Note: the PDK is modified. The flow below ran on IHP SG13G2 with a modified .lib file, in which the cells' delays, pin capacitances and power were randomly rescaled. The results are therefore not those of the original IHP SG13G2. The other PDK files (.lef, .gds, wire RC) are unchanged.

## config.mk

```make
export PLATFORM = ihp-sg13g2
export DESIGN_NAME = ls1u_intc
export DESIGN_NICKNAME = d
export VERILOG_FILES = /design/src/rtl/ls1u_intc_pkg.sv /design/src/rtl/ls1u_prio_enc.sv /design/src/rtl/ls1u_intc.sv
export SDC_FILE = /design/constraint.sdc
export NUM_CORES = 1
export LEC_CHECK = 0
export ABC_AREA = 1
export BUFFER_PORTS_ARGS = -buffer_cell sg13g2_buf_2
export CORE_MARGIN = 25
export CORE_UTILIZATION = 40
export DETAILED_ROUTE_END_ITERATION = 12
export GPL_TIMING_DRIVEN = 0
export LIB_FILES = /design/modified/sg13g2_stdcell_typ_1p20V_25C.lib
export PLACE_DENSITY = 0.58
export SYNTH_ARGS = -nofsm -noshare
export SYNTH_HDL_FRONTEND = slang
export SYNTH_SLANG_ARGS = --single-unit
```

## constraint.sdc

```tcl
create_clock -name clk -period 2.6 [get_ports clk]
set_input_delay 0.52 -clock clk [delete_from_list [all_inputs] [get_ports clk]]
set_output_delay 0.52 -clock clk [all_outputs]
set_load 0.05 [all_outputs]
```

## src/rtl/ls1u_intc_pkg.sv

```systemverilog
// Shared definitions for the KC-LS1u+ interrupt controller: register map,
// controller states and the STAT register layout.
package ls1u_intc_pkg;

  localparam logic [2:0] OFF_PEND = 3'd0;
  localparam logic [2:0] OFF_MASK = 3'd1;
  localparam logic [2:0] OFF_EDGE = 3'd2;
  localparam logic [2:0] OFF_STAT = 3'd3;
  localparam logic [2:0] OFF_VB0  = 3'd4;
  localparam logic [2:0] OFF_VB1  = 3'd5;
  localparam logic [2:0] OFF_VB2  = 3'd6;
  localparam logic [2:0] OFF_RSVD = 3'd7;

  typedef enum logic [1:0] {
    ST_IDLE = 2'd0,
    ST_REQ  = 2'd1,
    ST_SERV = 2'd2
  } state_t;

  typedef struct packed {
    logic       valid;
    logic [3:0] zero;
    logic [2:0] idx;
  } stat_t;

  function automatic stat_t make_stat(input logic valid, input logic [2:0] idx);
    stat_t s;
    s.valid = valid;
    s.zero  = 4'b0000;
    s.idx   = idx;
    return s;
  endfunction

endpackage

```

## src/rtl/ls1u_prio_enc.sv

```systemverilog
// Fixed-priority encoder: reports whether any bit is set and the lowest set index.
module ls1u_prio_enc #(
  parameter int NSRC = 8
) (
  input  logic [NSRC-1:0] vec,
  output logic            valid,
  output logic [2:0]      idx
);

  always_comb begin
    valid = |vec;
    idx   = 3'd0;
    // Scan from the top so the lowest set index is the last one written.
    for (int i = NSRC - 1; i >= 0; i--) begin
      if (vec[i]) idx = 3'(i);
    end
  end

endmodule

```

## src/rtl/ls1u_intc.sv

```systemverilog
// Prioritised interrupt controller: latches sources, arbitrates one request at a
// time and follows the core's IN_ISP flag through request, service and return.
module ls1u_intc
  import ls1u_intc_pkg::*;
#(
  parameter int          NSRC      = 8,
  parameter logic [23:0] BASE_ADDR = 24'hFFFF00,
  parameter int          VEC_SHIFT = 4
) (
  input  logic            clk,
  input  logic            rst_n,
  input  logic [NSRC-1:0] irq_i,
  input  logic            cpu_wait,
  input  logic            cpu_isp,
  output logic            int_o,
  output logic [23:0]     ivec_o,
  input  logic [23:0]     bus_addr,
  input  logic            bus_we,
  input  logic [7:0]      bus_wdata,
  input  logic            bus_re,
  output logic            bus_sel,
  output logic [7:0]      bus_rdata
);

  state_t          state_reg, state_next;
  logic [NSRC-1:0] irq_d, pend_reg, pend_next, mask_reg, edge_reg;
  logic [23:0]     vbase_reg, ivec_reg, vec_calc;
  logic [2:0]      idx_reg, win_idx;
  logic            win_valid, isp_d, isp_rise, isp_fall;
  logic            ack, capture, hit, wr;
  logic            wr_pend, wr_mask, wr_edge, wr_vb0, wr_vb1, wr_vb2;
  logic [7:0]      pend8, mask8, edge8, rd;

  assign hit     = (bus_addr[23:3] == BASE_ADDR[23:3]);
  assign bus_sel = hit & (bus_re | bus_we);
  assign wr      = bus_sel & bus_we;
  assign wr_pend = wr & (bus_addr[2:0] == OFF_PEND);
  assign wr_mask = wr & (bus_addr[2:0] == OFF_MASK);
  assign wr_edge = wr & (bus_addr[2:0] == OFF_EDGE);
  assign wr_vb0  = wr & (bus_addr[2:0] == OFF_VB0);
  assign wr_vb1  = wr & (bus_addr[2:0] == OFF_VB1);
  assign wr_vb2  = wr & (bus_addr[2:0] == OFF_VB2);

  assign isp_rise = cpu_isp & ~isp_d;
  assign isp_fall = ~cpu_isp & isp_d;

  ls1u_prio_enc #(.NSRC(NSRC)) u_prio (
    .vec   (pend_reg & mask_reg),
    .valid (win_valid),
    .idx   (win_idx)
  );

  assign vec_calc = vbase_reg + ({21'd0, win_idx} << VEC_SHIFT);

  // Edge sources: a new rising edge wins over both W1C and the acknowledge clear.
  for (genvar gi = 0; gi < NSRC; gi++) begin : g_pend
    assign pend_next[gi] = edge_reg[gi]
      ? ((irq_i[gi] & ~irq_d[gi]) |
         (pend_reg[gi] & ~(wr_pend & bus_wdata[gi]) & ~(ack & (idx_reg == 3'(gi)))))
      : irq_i[gi];
  end

  always_comb begin
    state_next = state_reg;
    int_o      = 1'b0;
    ack        = 1'b0;
    capture    = 1'b0;
    case (state_reg)
      ST_IDLE: begin
        if (win_valid) begin
          capture    = 1'b1;
          state_next = ST_REQ;
        end
      end
      ST_REQ: begin
        int_o = ~cpu_wait;
        if (isp_rise) begin
          ack        = 1'b1;
          state_next = ST_SERV;
        end
      end
      ST_SERV: begin
        if (isp_fall) state_next = ST_IDLE;
      end
      default: state_next = ST_IDLE;
    endcase
  end

  always_ff @(posedge clk or negedge rst_n) begin
    if (!rst_n) begin
      state_reg <= ST_IDLE;
      irq_d     <= '0;
      isp_d     <= 1'b0;
      pend_reg  <= '0;
      mask_reg  <= '0;
      edge_reg  <= '0;
      vbase_reg <= '0;
      idx_reg   <= '0;
      ivec_reg  <= '0;
    end else begin
      state_reg <= state_next;
      irq_d     <= irq_i;
      isp_d     <= cpu_isp;
      pend_reg  <= pend_next;
      if (capture) begin
        idx_reg  <= win_idx;
        ivec_reg <= vec_calc;
      end
      if (wr_mask) mask_reg <= bus_wdata[NSRC-1:0];
      if (wr_edge) edge_reg <= bus_wdata[NSRC-1:0];
      if (wr_vb0)  vbase_reg[7:0]   <= bus_wdata;
      if (wr_vb1)  vbase_reg[15:8]  <= bus_wdata;
      if (wr_vb2)  vbase_reg[23:16] <= bus_wdata;
    end
  end

  assign ivec_o = ivec_reg;

  always_comb begin
    pend8 = '0;
    mask8 = '0;
    edge8 = '0;
    pend8[NSRC-1:0] = pend_reg;
    mask8[NSRC-1:0] = mask_reg;
    edge8[NSRC-1:0] = edge_reg;
    rd = 8'h00;
    case (bus_addr[2:0])
      OFF_PEND: rd = pend8;
      OFF_MASK: rd = mask8;
      OFF_EDGE: rd = edge8;
      OFF_STAT: rd = make_stat(state_reg != ST_IDLE, idx_reg);
      OFF_VB0:  rd = vbase_reg[7:0];
      OFF_VB1:  rd = vbase_reg[15:8];
      OFF_VB2:  rd = vbase_reg[23:16];
      OFF_RSVD: rd = 8'h00;
      default:  rd = 8'h00;
    endcase
    bus_rdata = hit ? rd : 8'h00;
  end

endmodule

```

## ihp-sg13g2_excerpts/config.mk

```make
# From ihp-sg13g2/config.mk (excerpt)
# A value set with ?= is a default, which the design's own settings replace.
export DONT_USE_CELLS += \
sg13g2_lgcp_1 \
sg13g2_sighold \
sg13g2_slgcp_1 \
sg13g2_dfrbp_2
export MIN_ROUTING_LAYER    ?= Metal2
export MAX_ROUTING_LAYER    ?= Metal5
```

## ihp-sg13g2_excerpts/tech.lef

```lef
# From ihp-sg13g2/lef/sg13g2_tech.lef (excerpt)
LAYER Metal1
  TYPE ROUTING ;
  DIRECTION HORIZONTAL ;
  PITCH 0.42 ;
  WIDTH 0.16 ;
END Metal1
LAYER Metal2
  TYPE ROUTING ;
  DIRECTION VERTICAL ;
  PITCH 0.48 ;
  WIDTH 0.20 ;
END Metal2
LAYER Metal3
  TYPE ROUTING ;
  DIRECTION HORIZONTAL ;
  PITCH 0.42 ;
  WIDTH 0.20 ;
END Metal3
LAYER Metal4
  TYPE ROUTING ;
  DIRECTION VERTICAL ;
  PITCH 0.48 ;
  WIDTH 0.20 ;
END Metal4
LAYER Metal5
  TYPE ROUTING ;
  DIRECTION HORIZONTAL ;
  PITCH 0.42 ;
  WIDTH 0.20 ;
END Metal5
# From ihp-sg13g2/lef/sg13g2_stdcell.lef (excerpt)
SITE CoreSite
  CLASS CORE ;
  SIZE 0.48 BY 3.78 ;
END CoreSite
```

## ihp-sg13g2_excerpts/setRC.tcl

```tcl
# From ihp-sg13g2/setRC.tcl (excerpt)
# kohm/um and pF/um, for estimates until the routed wires are extracted.
set_layer_rc -layer Metal2 -resistance 2.53519E-03 -capacitance 1.69121E-04
set_layer_rc -layer Metal3 -resistance 1.54329E-03 -capacitance 1.82832E-04
set_layer_rc -layer Metal4 -resistance 6.31424E-04 -capacitance 1.66454E-04
set_layer_rc -layer Metal5 -resistance 6.84051E-04 -capacitance 8.57431E-05
set_wire_rc -signal -resistance 2.07259E-03 -capacitance 1.73072E-04
set_wire_rc -clock -resistance 2.48603E-03 -capacitance 1.44812E-04
```

## ihp-sg13g2_excerpts/modified/cells.lib

```liberty
/* Modified .lib (not the original IHP SG13G2 values) */
/* An excerpt, not the whole library; the values are the modified ones that the flow read. It holds,
   for a selection of cell families, the type with the most instances after synthesis of the first
   run. It also covers part of the worst setup path after layout of the first run. Delay tables are
   given for some arcs of that path, cut to the rows and columns near its slews and loads. The other
   tables are samples, cut to their first index points. Everything else is left out. */
/* /design/modified/sg13g2_stdcell_typ_1p20V_25C.lib (modified) */
library (sg13g2_stdcell_typ_1p20V_25C) {
  delay_model : table_lookup;
  capacitive_load_unit (1,pf);
  leakage_power_unit : "1pW";
  time_unit : "1ns";
  voltage_unit : "1V";
  input_threshold_pct_fall : 50;
  input_threshold_pct_rise : 50;
  nom_voltage : 1.2;
  output_threshold_pct_fall : 50;
  output_threshold_pct_rise : 50;
  slew_lower_threshold_pct_fall : 20;
  slew_lower_threshold_pct_rise : 20;
  slew_upper_threshold_pct_fall : 80;
  slew_upper_threshold_pct_rise : 80;
  power_lut_template (POWER_7x7ds1) {
    variable_1 : input_transition_time;
    variable_2 : total_output_net_capacitance;
  }
  lu_table_template (TIMING_DELAY_7x7ds1) {
    variable_1 : input_net_transition;
    variable_2 : total_output_net_capacitance;
  }
  power_lut_template (passive_POWER_7x1ds1) {
    variable_1 : input_transition_time;
  }
  cell (sg13g2_a21oi_1) {
    area : 9.072;
    cell_leakage_power : 45.7908;
    pin (Y) {
      direction : "output";
      function : "!((A1*A2)+B1)";
      timing () {
        related_pin : "A1";
        timing_sense : negative_unate;
        timing_type : combinational;
        cell_rise (TIMING_DELAY_7x7ds1) {
          index_1 ("0.0186, 0.0966");
          index_2 ("0.001, 0.0234");
          values ( \
            "0.0309607, 0.117944", \
            "0.0479475, 0.139367" \
          );
        }
      }
      internal_power () {
        related_pin : "B1";
        rise_power (POWER_7x7ds1) {
          index_1 ("0.0186, 0.0966, 0.174");
          index_2 ("0.001, 0.0234");
          values ( \
            "0.00238116, 0.00285625", \
            "0.00231805, 0.00259201", \
            "0.00248156, 0.00251073" \
          );
        }
      }
    }
    pin (A1) {
      direction : "input";
      capacitance : 0.00325503;
    }
    pin (A2) {
      direction : "input";
      capacitance : 0.00329345;
    }
    pin (B1) {
      direction : "input";
      capacitance : 0.00310855;
    }
  }
  cell (sg13g2_and2_1) {
    area : 9.072;
    cell_leakage_power : 94.9509;
    pin (X) {
      direction : "output";
      function : "(A*B)";
      timing () {
        related_pin : "A";
        timing_sense : positive_unate;
        timing_type : combinational;
        cell_rise (TIMING_DELAY_7x7ds1) {
          index_1 ("0.0186, 0.0966, 0.174");
          index_2 ("0.001, 0.0234, 0.039");
          values ( \
            "0.0404415, 0.0824, 0.109059", \
            "0.0600772, 0.102629, 0.129242", \
            "0.0729627, 0.116019, 0.142769" \
          );
        }
      }
    }
    pin (A) {
      direction : "input";
      capacitance : 0.00249171;
    }
    pin (B) {
      direction : "input";
      capacitance : 0.0024854;
    }
  }
  cell (sg13g2_buf_1) {
    area : 7.2576;
    cell_leakage_power : 52.9522;
    pin (X) {
      direction : "output";
      function : "A";
      timing () {
        related_pin : "A";
        timing_sense : positive_unate;
        timing_type : combinational;
        cell_fall (TIMING_DELAY_7x7ds1) {
          index_1 ("0.0186, 0.0966, 0.174");
          index_2 ("0.0234, 0.039, 0.0648");
          values ( \
            "0.0712081, 0.0942308, 0.132111", \
            "0.0938098, 0.116876, 0.154787", \
            "0.107886, 0.131025, 0.169036" \
          );
        }
      }
    }
    pin (A) {
      direction : "input";
      capacitance : 0.00285187;
    }
  }
  cell (sg13g2_dfrbpq_1) {
    area : 48.9888;
    cell_leakage_power : 209.312;
    pin (Q) {
      direction : "output";
      function : "IQ";
      timing () {
        related_pin : "CLK";
        timing_sense : non_unate;
        timing_type : rising_edge;
        cell_rise (TIMING_DELAY_7x7ds1) {
          index_1 ("0.0186, 0.0966, 0.174");
          index_2 ("0.001, 0.0234, 0.039");
          values ( \
            "0.106292, 0.150658, 0.180113", \
            "0.13184, 0.176597, 0.206131", \
            "0.149295, 0.19397, 0.223496" \
          );
        }
      }
    }
    pin (CLK) {
      direction : "input";
      capacitance : 0.00249271;
      internal_power () {
        rise_power (passive_POWER_7x1ds1) {
          index_1 ("0.0186, 0.0966, 0.174");
          values ( \
            "0.0111573, 0.0107671, 0.0107938" \
          );
        }
      }
    }
    pin (D) {
      direction : "input";
      capacitance : 0.00127766;
    }
    pin (RESET_B) {
      direction : "input";
      capacitance : 0.00457799;
    }
    ff (IQ,IQN) {
      clear : "RESET_B'";
      clocked_on : "CLK";
      next_state : "D";
    }
  }
  cell (sg13g2_inv_1) {
    area : 5.4432;
    cell_leakage_power : 42.2121;
    pin (Y) {
      direction : "output";
      function : "!(A)";
      timing () {
        related_pin : "A";
        timing_sense : negative_unate;
        timing_type : combinational;
        cell_fall (TIMING_DELAY_7x7ds1) {
          index_1 ("0.3294, 0.6408");
          index_2 ("0.001, 0.0234, 0.039");
          values ( \
            "0.0383809, 0.121704, 0.155975", \
            "0.0495398, 0.166855, 0.21329" \
          );
        }
      }
    }
    pin (A) {
      direction : "input";
      capacitance : 0.00275275;
    }
  }
  cell (sg13g2_mux2_1) {
    area : 18.144;
    cell_leakage_power : 125.633;
    pin (X) {
      direction : "output";
      function : "(!S*A0)+(S*A1)";
      timing () {
        related_pin : "A0";
        timing_sense : positive_unate;
        timing_type : combinational;
        cell_rise (TIMING_DELAY_7x7ds1) {
          index_1 ("0.0186, 0.0966");
          index_2 ("0.001, 0.0234");
          values ( \
            "0.0653205, 0.123709", \
            "0.0946831, 0.153347" \
          );
        }
      }
    }
    pin (A0) {
      direction : "input";
      capacitance : 0.00255811;
    }
    pin (A1) {
      direction : "input";
      capacitance : 0.00265384;
    }
    pin (S) {
      direction : "input";
      capacitance : 0.00464629;
    }
  }
  cell (sg13g2_nand2_1) {
    area : 7.2576;
    cell_leakage_power : 30.0609;
    pin (Y) {
      direction : "output";
      function : "!(A*B)";
      timing () {
        related_pin : "A";
        timing_sense : negative_unate;
        timing_type : combinational;
        cell_rise (TIMING_DELAY_7x7ds1) {
          index_1 ("0.0186, 0.0966");
          index_2 ("0.001, 0.0234, 0.039");
          values ( \
            "0.0188559, 0.072094, 0.10798", \
            "0.0362756, 0.107496, 0.144662" \
          );
        }
      }
    }
    pin (A) {
      direction : "input";
      capacitance : 0.0032611;
    }
    pin (B) {
      direction : "input";
      capacitance : 0.00336528;
    }
  }
  cell (sg13g2_nor2_1) {
    area : 7.2576;
    cell_leakage_power : 30.6817;
    pin (Y) {
      direction : "output";
      function : "!(A+B)";
      internal_power () {
        related_pin : "B";
        rise_power (POWER_7x7ds1) {
          index_1 ("0.0186, 0.0966, 0.174");
          index_2 ("0.001, 0.0234, 0.039");
          values ( \
            "0.00285555, 0.00338965, 0.00339286", \
            "0.00274891, 0.00306585, 0.00311126", \
            "0.0029459, 0.00303757, 0.00306191" \
          );
        }
      }
    }
    pin (A) {
      direction : "input";
      capacitance : 0.00349678;
    }
    pin (B) {
      direction : "input";
      capacitance : 0.00335692;
    }
  }
  cell (sg13g2_nor3_1) {
    area : 9.072;
    pin (Y) {
      direction : "output";
      function : "!(A+B+C)";
      timing () {
        related_pin : "A";
        timing_sense : negative_unate;
        timing_type : combinational;
        cell_rise (TIMING_DELAY_7x7ds1) {
          index_1 ("0.0186, 0.0966");
          index_2 ("0.039, 0.0648");
          values ( \
            "0.263771, 0.408019", \
            "0.281569, 0.426323" \
          );
        }
      }
    }
    pin (A) {
      direction : "input";
      capacitance : 0.00346263;
    }
    pin (B) {
      direction : "input";
      capacitance : 0.0034756;
    }
    pin (C) {
      direction : "input";
      capacitance : 0.00333357;
    }
  }
  cell (sg13g2_o21ai_1) {
    area : 9.072;
    cell_leakage_power : 89.9144;
    pin (Y) {
      direction : "output";
      function : "!((A1+A2)*B1)";
      timing () {
        related_pin : "A1";
        timing_sense : negative_unate;
        timing_type : combinational;
        cell_rise (TIMING_DELAY_7x7ds1) {
          index_1 ("0.0186, 0.0966, 0.174");
          index_2 ("0.001, 0.0234");
          values ( \
            "0.05481, 0.183374", \
            "0.0781856, 0.209946", \
            "0.0933849, 0.232687" \
          );
        }
      }
    }
    pin (A1) {
      direction : "input";
      capacitance : 0.0032704;
    }
    pin (A2) {
      direction : "input";
      capacitance : 0.00324038;
    }
    pin (B1) {
      direction : "input";
      capacitance : 0.00311334;
    }
  }
  cell (sg13g2_or2_1) {
    area : 9.072;
    cell_leakage_power : 57.4475;
    pin (X) {
      direction : "output";
      function : "(A+B)";
      timing () {
        related_pin : "B";
        timing_sense : positive_unate;
        timing_type : combinational;
        cell_rise (TIMING_DELAY_7x7ds1) {
          index_1 ("0.0186, 0.0966, 0.174");
          index_2 ("0.001, 0.0234");
          values ( \
            "0.0485374, 0.109569", \
            "0.0803191, 0.141999", \
            "0.100247, 0.162711" \
          );
        }
      }
    }
    pin (A) {
      direction : "input";
      capacitance : 0.00209844;
    }
    pin (B) {
      direction : "input";
      capacitance : 0.00195255;
    }
  }
  cell (sg13g2_xnor2_1) {
    area : 14.5152;
    cell_leakage_power : 103.227;
    pin (Y) {
      direction : "output";
      function : "!(A^B)";
      timing () {
        related_pin : "A";
        timing_sense : non_unate;
        timing_type : combinational;
        cell_rise (TIMING_DELAY_7x7ds1) {
          index_1 ("0.0186, 0.0966");
          index_2 ("0.001, 0.0234");
          values ( \
            "0.028286, 0.0969358", \
            "0.0426077, 0.113663" \
          );
        }
      }
    }
    pin (A) {
      direction : "input";
      capacitance : 0.00646506;
    }
    pin (B) {
      direction : "input";
      capacitance : 0.00585156;
    }
  }
}
```

# results with the modified .lib
The excerpt's cells in the synthesized netlist of the first run
Instances and area
  nor2_1: number 89, area 645.9 um^2
  a21oi_1: number 87, area 789.3 um^2
  dfrbpq_1: number 86, area 4213.0 um^2
  inv_1: number 63, area 342.9 um^2
  nand2_1: number 28, area 203.2 um^2
  buf_1: number 14, area 101.6 um^2
  xnor2_1: number 12, area 174.2 um^2
  nor3_1: number 11, area 99.8 um^2
  o21ai_1: number 4, area 36.3 um^2
  mux2_1: number 3, area 54.4 um^2
  or2_1: number 3, area 27.2 um^2
  and2_1: number 2, area 18.1 um^2
  other types (18): number 94, area 1102.7 um^2
  total: number 496, area 7808.7 um^2

Worst setup path after layout of the first run, arc by arc
Loads are pin plus wire capacitance. Wire resistance can move a delay away from a plain table lookup.
Start of the path
  path kind: input-to-output
  arrival at the input port: 0.5200 ns
Arc by arc
  buf_1: pins A->X, transitions fall->fall, wire delay to the input 0.0001 ns, input slew 0.0002 ns, fanout 6, load 0.0283 pF, cell delay 0.0728 ns
  nor3_1: pins A->Y, transitions fall->rise, wire delay to the input 0.0004 ns, input slew 0.0616 ns, fanout 8, load 0.0459 pF, cell delay 0.3118 ns
  inv_1: pins A->Y, transitions rise->fall, wire delay to the input 0.0009 ns, input slew 0.3768 ns, fanout 2, load 0.0102 pF, cell delay 0.0763 ns
  nor2_1: pins B->Y, transitions fall->rise, wire delay to the input 0.0000 ns, input slew 0.0579 ns, fanout 1, load 0.0038 pF, cell delay 0.0412 ns
  or2_1: pins B->X, transitions rise->rise, wire delay to the input 0.0000 ns, input slew 0.0357 ns, fanout 1, load 0.0039 pF, cell delay 0.0635 ns
  a221oi_1: pins C1->Y, transitions rise->fall, wire delay to the input 0.0000 ns, input slew 0.0250 ns, fanout 1, load 0.0043 pF, cell delay 0.0231 ns
  a21oi_1: pins A1->Y, transitions fall->rise, wire delay to the input 0.0000 ns, input slew 0.0754 ns, fanout 1, load 0.0128 pF, cell delay 0.0909 ns
  buf_2: pins A->X, transitions rise->rise, wire delay to the input 0.0003 ns, input slew 0.0909 ns, fanout 1, load 0.0534 pF, cell delay 0.1124 ns
End of the path
  data arrival time: 1.3146 ns
  required time: 2.0800 ns
  slack: 0.7654 ns

# results with the modified .lib
==> run metrics, run 1 <==
status=complete, but fails checks; failing checks=fanout limit; Syn Std Cell Area=about 0.008 mm²; Inserted Diodes=0; Die Wd=190 µm; Sequential cell area=0.00421 mm²; final net count=around 670; clock sinks=between 80 and 90; Max-slew headroom=0.850; via count=3922; Avg Inst Size Synth=15.7 µm²; max_cap viols=0; simple-gate share of the synthesized area=0.207; largest net degree at the start of global routing=17; GRT overflow=0; CP Data Required Time=approximately 2.1 ns; post-route ant nets=0; height of the die=around 190 µm; Num CTS Buffers=17; drt drc=0; # setup viols final=0; drt initial violations=213; antenna violations before repair=0; Tmin final=1.83 ns; Fmax=approximately 550 MHz; post-synth net total=about 540; Pleak=between 300 and 400 nW; filler cell count=approximately 1100; Switch Pwr=slightly above 0.5 mW; post-synthesis sequential area ratio=0.540; core area=between 0.015 and 0.02 mm²; dpl cells=around 600; Comb pwr share=0.025; Via density=between 6 and 7; internal power=between 2 and 3 mW; Multi-input gate area=between 0.003 and 0.004 mm²; gr usage total=0.0724; P per Cell Area=364 mW/mm²; Crit Path Max Fanout=8; compound-gate portion of the synthesized area=0.159; register share of total power=0.526; tapcell count=0; XOR/XNOR Fraction of Synth Area=0.0260; global-route wire length before repair=roughly 29000 µm; initial cell density of the core=0.412; Synth Register Bits=86; CTS Buffer Depth=2; DPL Wire Length=between 15000 and 20000 µm; Post-Route Skew=around 0.0076 ns; cell count after synthesis=~500; post-CTS sizing=0; switching share of power=0.149; proportion of layout cells with a drive suffix above 1=0.202; crit share post-route=0.706; routability cong.=between 0.4 and 0.5; # H-tree levels=4; Yosys warning total=1; Fin. Hold Viols=0; Worst Tran Pin Value=0.377 ns; number of global-route vias before repair=3957; drt first pass iters=4; Setup Buffers After CTS=0; Min-Delay Path Class=reg2reg; Max VDD drop=4410 µV; mux contribution to synthesized area=0.00697; RSZ-0062 raised after global routing=false; Critical Path AT=approximately 1.3 ns; startpoint types=primary input; main combinational cell family by area after synthesis=simple AND/OR/NAND/NOR gates; Worst-path clk slew=about 0.02 ns; fin. max-slew vios=0; Area Overhead vs Synth=22.0%; final setup TNS=0 ns; fin cells=629; die area=about 0.036 mm²; Clock Power Share=0.449; Root Driver=buf_8; wire per inst=roughly 30 µm; hold buffer count at CTS=0; CTS tree=built; num ports=80; max-fanout violation count=1; PortBufs=78; Critical Path Sink Type=output pin; routed wire length=roughly 19000 µm; Clock Latency Late Sink=0.21 ns; # rows=36; Crit Path Category=in2out; Yosys cell types=30
layout make-up:
class,count,area share
buffer,15,0.0122
clock buffer,17,0.0787
clock inverter,10,0.00572
inverter,66,0.0383
multi-input combinational,329,0.327
sequential,86,0.442
timing repair buffer,106,0.0956
cells by family (layout without fill, tap and decap cells):
kind of cell	Yosys count	in the layout
muxes	3	3
DFF	86	86
xor gates and xnor gates	14	14
and+or+nand+nor	189	189
buffers and inverters	81	214
AOI/OAI and AO/OA	123	123
worst paths after layout:
check / from / to / slack [ns] / depth (start not counted)
worst max-delay path: bus_addr[1] / bus_rdata[3] / 0.77 / 8
worst min-delay path: ivec_o[12]$_DFFE_PN0P_ / ivec_o[12]$_DFFE_PN0P_ / 0.20 / 2
worst max register to register: mask8[7]$_DFFE_PN0P_ / ivec_o[23]$_DFFE_PN0P_ / 1.38 / 17
worst min register to register: ivec_o[12]$_DFFE_PN0P_ / ivec_o[12]$_DFFE_PN0P_ / 0.20 / 2
max in group asynchronous: rst_n / edge8[1]$_DFFE_PN0P_ / 1.60 / 5
min in group asynchronous: rst_n / pend8[6]$_DFF_PN0_ / 0.54 / 2
per-stage QoR:
step	setup slack (ns)	hold WS (ns)	power [mW]	utilization	instance area, µm²
finish	0.765	0.197	3.47	0.503	9520
CTS	0.770	0.198	3.49	0.503	9520
global placement	0.786	0.191	1.91	0.450	8520
detailed placement	0.769	0.192	1.92	0.460	8720
global route	0.653	0.205	3.55	0.503	9520
floorplan	0.898	0.182	1.86	-	7810
placed cells by master (no fill, tap or decap), drive strengths merged:
cell type / instances
a221oi: 15
nor2b: 15
xor2: 2
nor4: 4
nor2: 93
nand3b: 1
and2: 2
o21ai: 4
a22oi: 12
mux2: 3
or2: 3
nand2b: 2
a21o: 1
dfrbpq: 86
and3: 1
nand2: 37
xnor2: 12
a21oi: 91
inv: 76
nand4: 8
nand3: 7
buf: 138
nor3: 16
critical path, cell delays in order:
cell and delay (ns):
buf_1 0.07, nor3_1 0.31, inv_1 0.08, nor2_1 0.04, or2_1 0.06, a221oi_1 0.02, a21oi_1 0.09, buf_2 0.11
power groups by stage:
stage                     Sequential (mW)  Combinational [mW]  Clock, mW
after global placement               1.83              0.0752          0
after detailed placement             1.83              0.0861          0
after global routing                 1.82              0.0956       1.63
final                                1.82              0.0860       1.56
after CTS                            1.82              0.0863       1.58
after floorplan                      1.83              0.0239          0
routing by layer:
metal	track usage	wire (µm)	up-vias
Metal1	-	-	1993
Metal2	0.190	10100	1841
Metal3	0.109	8030	88
Metal4	0	598	0
Metal5	0	0	-
Yosys cell counts, drive strengths merged:
library cell | n | area [µm²]
buf | 15 | 116
nor2 | 93 | 689
nor4 | 4 | 43.5
nor3 | 16 | 181
xor2 | 2 | 29.0
a221oi | 15 | 218
nand2b | 2 | 18.1
a22oi | 12 | 130
dfrbpq | 86 | 4210
nand4 | 8 | 87.1
xnor2 | 12 | 174
nand2 | 37 | 301
inv | 66 | 365
nand3b | 1 | 12.7
or2 | 3 | 27.2
a21oi | 91 | 847
o21ai | 4 | 36.3
and3 | 1 | 12.7
a21o | 1 | 12.7
nor2b | 15 | 158
nand3 | 7 | 63.5
mux2 | 3 | 54.4
and2 | 2 | 18.1
Note: power is estimated with default switching activity, not from simulation.
==> run 2: changes to the inputs <==
--- a/config.mk
+++ b/config.mk
@@ -5,7 +5,7 @@
 export SDC_FILE = /design/constraint.sdc
 export NUM_CORES = 1
 export LEC_CHECK = 0
-export ABC_AREA = 1
+export ABC_AREA = 0
 export BUFFER_PORTS_ARGS = -buffer_cell sg13g2_buf_2
 export CORE_MARGIN = 25
 export CORE_UTILIZATION = 40
==> constraint.sdc (replaced) <==
create_clock -name clk -period 1.7 [get_ports clk]
set_input_delay 0.34 -clock clk [delete_from_list [all_inputs] [get_ports clk]]
set_output_delay 0.34 -clock clk [all_outputs]
set_load 0.05 [all_outputs]
# results with the modified .lib
==> run metrics, run 2 <==
cell count after synthesis=approximately 450; drt drc=0; Fin. Hold Viols=0; WL Metal3=just under 8000 µm; Synth Register Bits=86; worst hold endpoint=ivec_o[12]$_DFFE_PN0P_; drt first pass iters=4; Min-Delay Path Class=reg2reg; global-route wire length before repair=roughly 27000 µm; hold buffer count at CTS=0; Switch Pwr=0.783 mW; gr usage total=0.0675; most frequent cell after synthesis=dfrbpq_1; RSZ-0062 raised after global routing=false; CTS tree=built; Die Wd=around 190 µm; # rows=37; Max-slew headroom=0.864; Tmin final=around 1.5 ns; Syn Std Cell Area=between 0.008 and 0.009 mm²; routability cong.=0.500; wl on Metal2=9790 µm; Post-Route Skew=between 0.02 and 0.03 ns; Pleak=slightly above 400 nW; crit share post-route=0.911; Critical Path Sink Type=output pin; internal power=around 4.5 mW; Setup Buffers After CTS=0; Max VDD drop=roughly 110000 µV; register share of total power=0.524; final net count=between 600 and 700; proportion of layout cells with a drive suffix above 1=0.186; fin. max-slew vios=0; Top FF cell, synth=dfrbpq_1; num ports=80; Avg Inst Size Synth=about 18 µm²; Worst path depth=8; Area Overhead vs Synth=21.5%; tapcell count=0; drt initial violations=between 200 and 250; DPL Wire Length=approximately 15000 µm; Hold Crit Start=ivec_o[12]$_DFFE_PN0P_; Critical Path AT=between 1 and 1.5 ns; Fmax=646 MHz; DR WL Metal4=just under 600 µm; GRT overflow=0; DP Area=just over 0.009 mm²; worst r2r path cells=11; Comb pwr share=0.028; Via density=about 6.4; via count=around 3800; failing checks=fanout limit; # setup viols final=0; Yosys warning total=1; P per Cell Area=537 mW/mm²; Area contributors post-synth=dfrbpq_1, mux2_1, nand2_1; # H-tree levels=4; Inserted Diodes=0; top cells by count, synth=dfrbpq_1, nand2_1, mux2_1, o21ai_1, nand3_1; Yosys top cell by area=dfrbpq_1; Clock Power Share=0.447; max-fanout violation count=1; hold path cells=2; CP dominant cell by count=buf_1; family with the most delay on the worst path=buffers and inverters; final instance area=around 0.01 mm²; CP Cell Sequence=buf_1 > buf_1 > buf_1 > buf_1 > mux2_1 > a221oi_1 > nor3_1 > buf_2; final setup TNS=0 ns; filler cell count=~1200; Worst Tran Pin Value=between 0.3 and 0.4 ns; largest net degree at the start of global routing=17; R2R Setup Slk=between 0.5 and 0.6 ns; antenna violations before repair=0; CP peak stage delay=~0.16 ns; PortBufs=78; height of the die=192 µm; max_cap viols=0; post-route ant nets=0; post-synthesis sequential area ratio=0.519; core area=between 0.015 and 0.02 mm²; CP Data Required Time=between 1 and 1.5 ns; post-synth net total=around 500; CTS Buffer Depth=2; switching share of power=0.148; area share of the largest cell type after synthesis=0.519; Crit Reg-Reg Endpoint=ivec_o[22]$_DFFE_PN0P_; most frequent cells in the layout=dfrbpq_1, buf_2, nand2_1; clock sinks=86; Num CTS Buffers=17; wire per inst=about 31 µm; number of global-route vias before repair=3813; Buf+Inv Stages, Crit Path=5; r2r startpoint=mask8[4]$_DFFE_PN0P_; startpoint types=primary input; commonest non-fill, non-tap cell in the layout=dfrbpq_1; Root Driver=buf_8; Yosys cell types=30; Clock Latency Late Sink=~0.22 ns; routed wire length=around 18000 µm; Crit-path slowest cell=mux2_1; die area=~0.037 mm²; Crit Path Category=in2out; post-CTS sizing=0; Worst-path clk slew=roughly 0.020 ns; initial cell density of the core=0.410; Crit Path Max Fanout=8; status=complete, but fails checks
-- run 2: cell families (layout without fill, tap and decap cells) --
group,Yosys count,count (layout),synth area share
AND/OR/NAND/NOR,162,162,0.181
flip-flops,86,86,0.519
multiplexers,52,52,0.124
AO/OA/AOI/OAI,89,89,0.111
buffers and inverters,37,174,0.0313
XOR/XNOR,19,19,0.0340
-- run 2: layer usage --
metal | up-vias | global-route usage | share of wire
Metal1 | 1934 | - | -
Metal2 | 1735 | 0.172 | 0.54
Metal3 | 84 | 0.105 | 0.43
Metal4 | 0 | 0 | 0.033
Metal5 | - | 0 | 0
-- run 2: how the worst max path moves through the flow --
stage / from / to / slack (ns)
after floorplan: bus_addr[0] / bus_rdata[5] / 0.29
after global placement: bus_addr[0] / bus_rdata[6] / 0.23
after detailed placement: bus_addr[0] / bus_rdata[6] / 0.14
after CTS: bus_addr[0] / bus_rdata[6] / 0.14
after global routing: bus_addr[0] / bus_rdata[6] / 0.07
final: bus_addr[0] / bus_rdata[6] / 0.15
-- run 2: power groups by stage --
stage               Clock (mW)  Combinational, mW  Sequential [mW]
finish                    2.37              0.150             2.77
global route              2.50              0.166             2.77
CTS                       2.40              0.152             2.77
detailed placement           0              0.151             2.79
global placement             0              0.133             2.79
floorplan                    0             0.0491             2.79
-- run 2: through the flow --
step                       util  total power [mW]  hold WS, ns  worst slack (ns)  cells
final                     0.498              5.29        0.197             0.151    582
after global routing      0.498              5.44        0.166            0.0708    582
after CTS                 0.498              5.32        0.188             0.141    582
after detailed placement  0.457              2.94        0.195             0.141    555
after global placement    0.446              2.92        0.191             0.231    523
after floorplan               -              2.84        0.203             0.287    445
-- run 2: layout make-up --
cell class              count  area, µm²  area share
clock buffers              17        749      0.0760
inverters                  15       81.6     0.00828
multi-input cells         322       3650       0.370
clock inverters            10       54.4     0.00552
repair buffers            110        940      0.0953
plain buffers              22        172      0.0175
flip-flops and latches     86       4210       0.427
-- run 2: tightest hold or removal path, cell delays in order (launching register included) --
cell and delay (ns):
dfrbpq_1 0.12, nand2_1 0.03, o21ai_1 0.03
==> run 3: changes to the inputs <==
--- a/config.mk
+++ b/config.mk
@@ -8,11 +8,11 @@
 export ABC_AREA = 0
 export BUFFER_PORTS_ARGS = -buffer_cell sg13g2_buf_2
 export CORE_MARGIN = 25
-export CORE_UTILIZATION = 40
+export CORE_UTILIZATION = 57
 export DETAILED_ROUTE_END_ITERATION = 12
 export GPL_TIMING_DRIVEN = 0
 export LIB_FILES = /design/modified/sg13g2_stdcell_typ_1p20V_25C.lib
-export PLACE_DENSITY = 0.58
+export PLACE_DENSITY = 0.79
 export SYNTH_ARGS = -nofsm -noshare
 export SYNTH_HDL_FRONTEND = slang
 export SYNTH_SLANG_ARGS = --single-unit
# results with the modified .lib
==> run metrics, run 3 (same netlist as run 2, synthesis figures left out) <==
Crit-path slowest cell=buf_1; hold path cells=1; fin. max-slew vios=0; CP Data Required Time=~1.4 ns; # setup viols final=0; family with the most delay on the worst path=buffers and inverters; r2r startpoint=mask8[4]$_DFFE_PN0P_; drt drc=0; tapcell count=0; PnR worst setup slack=0.163 ns; largest net degree at the start of global routing=17; Area Overhead vs Synth=17.0%; Via density=6.78; core area=about 0.014 mm²; Max VDD drop=~5500 µV; Crit Path Category=in2out; PortBufs=a little under 80; CP dominant cell by count=buf_1; num ports=80; number of global-route vias before repair=~3900; Crit Path Max Fanout=8; failing checks=fanout limit; Post-Route Skew=between 0.01 and 0.015 ns; Max-slew headroom=0.871; dpl ws=about 0.17 ns; CP Cell Sequence=buf_1 > buf_1 > buf_1 > buf_1 > and2_1 > a21oi_1 > o21ai_1 > a21oi_1 > nor2_1 > buf_2; global-route wire length before repair=26900 µm; Clock Latency Late Sink=0.24 ns; Setup Buffers After CTS=0; post-route ant nets=0; final setup TNS=0 ns; CTS Buffer Depth=2; Inserted Diodes=0; Hold Crit Start=irq_i[3]; crit share post-route=0.904; startpoint types=primary input; routed wire length=17600 µm; status=complete, but fails checks; post-layout power=~4.3 mW; Num CTS Buffers=17; Hold WS=roughly 0.17 ns; worst r2r path cells=11; hold buffer count at CTS=0; Fin. Hold Viols=0; Pleak=about 190 nW; Die Wd=between 150 and 200 µm; proportion of layout cells with a drive suffix above 1=0.186; internal power=3.69 mW; Critical Path Sink Type=output pin; worst hold endpoint=irq_d[3]$_DFF_PN0_; routability cong.=0.499; switching share of power=0.146; Clock Power Share=0.323; # rows=31; Fmax=651 MHz; GRT overflow=0; # H-tree levels=4; RSZ-0062 raised after global routing=false; height of the die=approximately 170 µm; wire per inst=about 30 µm; DPL Wire Length=roughly 14000 µm; drt first pass iters=5; commonest non-fill, non-tap cell in the layout=dfrbpq_1; Worst-path clk slew=~0.020 ns; CP peak stage delay=approximately 0.14 ns; Worst Tran Pin Value=0.323 ns; via count=3938; Switch Pwr=roughly 0.63 mW; Tmin final=~1.5 ns; Buf+Inv Stages, Crit Path=5; die area=approximately 0.029 mm²; P per Cell Area=roughly 450 mW/mm²; Critical Path AT=~1.2 ns; antenna violations before repair=0; Root Driver=buf_4; Comb pwr share=0.035; final net count=just over 600; most frequent cells in the layout=dfrbpq_1, buf_2, nand2_1; final core utilization=0.684; max-fanout violation count=1; clock sinks=86; Crit Reg-Reg Endpoint=ivec_o[20]$_DFFE_PN0P_; gr usage total=0.0836; initial cell density of the core=0.584; post-CTS sizing=0; R2R Setup Slk=roughly 0.5 ns; max_cap viols=0; Min-Delay Path Class=in2reg; CTS tree=built; drt initial violations=between 300 and 400; register share of total power=0.642
==> run 3: worst max path at each step <==
stage,startpoint,endpoint,slack [ns],cells past startpoint
2_1_floorplan,bus_addr[0],bus_rdata[5],0.29,6
3_3_place_gp,bus_addr[0],bus_rdata[6],0.26,6
3_5_place_dp,bus_addr[0],bus_rdata[6],0.17,8
4_1_cts,bus_addr[0],bus_rdata[6],0.17,8
5_1_grt,bus_addr[0],bus_rdata[3],0.11,10
6_report,bus_addr[0],bus_rdata[3],0.16,10
==> run 3: stage by stage <==
step | cell area [µm²] | std cells
after global placement | 8830 | 523
final | 9500 | 581
after floorplan | 8120 | 445
after global routing | 9500 | 581
after CTS | 9500 | 581
after detailed placement | 9050 | 554
==> run 3: power groups by stage <==
stage	clock, mW	combinational [mW]	sequential (mW)
6_report	1.39	0.150	2.77
4_1_cts	1.41	0.150	2.77
3_3_place_gp	0	0.129	2.79
5_1_grt	1.49	0.163	2.77
2_1_floorplan	0	0.0491	2.79
3_5_place_dp	0	0.149	2.79
==> run 3: routing by layer <==
layer | vias to the layer above | GRT usage | wire [µm]
Metal5 | - | 0 | 21
Metal4 | 6 | 0.00897 | 1250
Metal3 | 179 | 0.118 | 6920
Metal2 | 1820 | 0.220 | 9360
Metal1 | 1933 | - | -
==> run 3: cell type report <==
| cell class | count | area [µm²] |
|---|---|---|
| buffer | 22 | 172 |
| sequential | 86 | 4210 |
| timing repair buffer | 109 | 933 |
| clock buffer | 17 | 392 |
| fill | 675 | 4400 |
| multi-input combinational | 322 | 3650 |
| inverter | 15 | 81.6 |
| clock inverter | 10 | 54.4 |
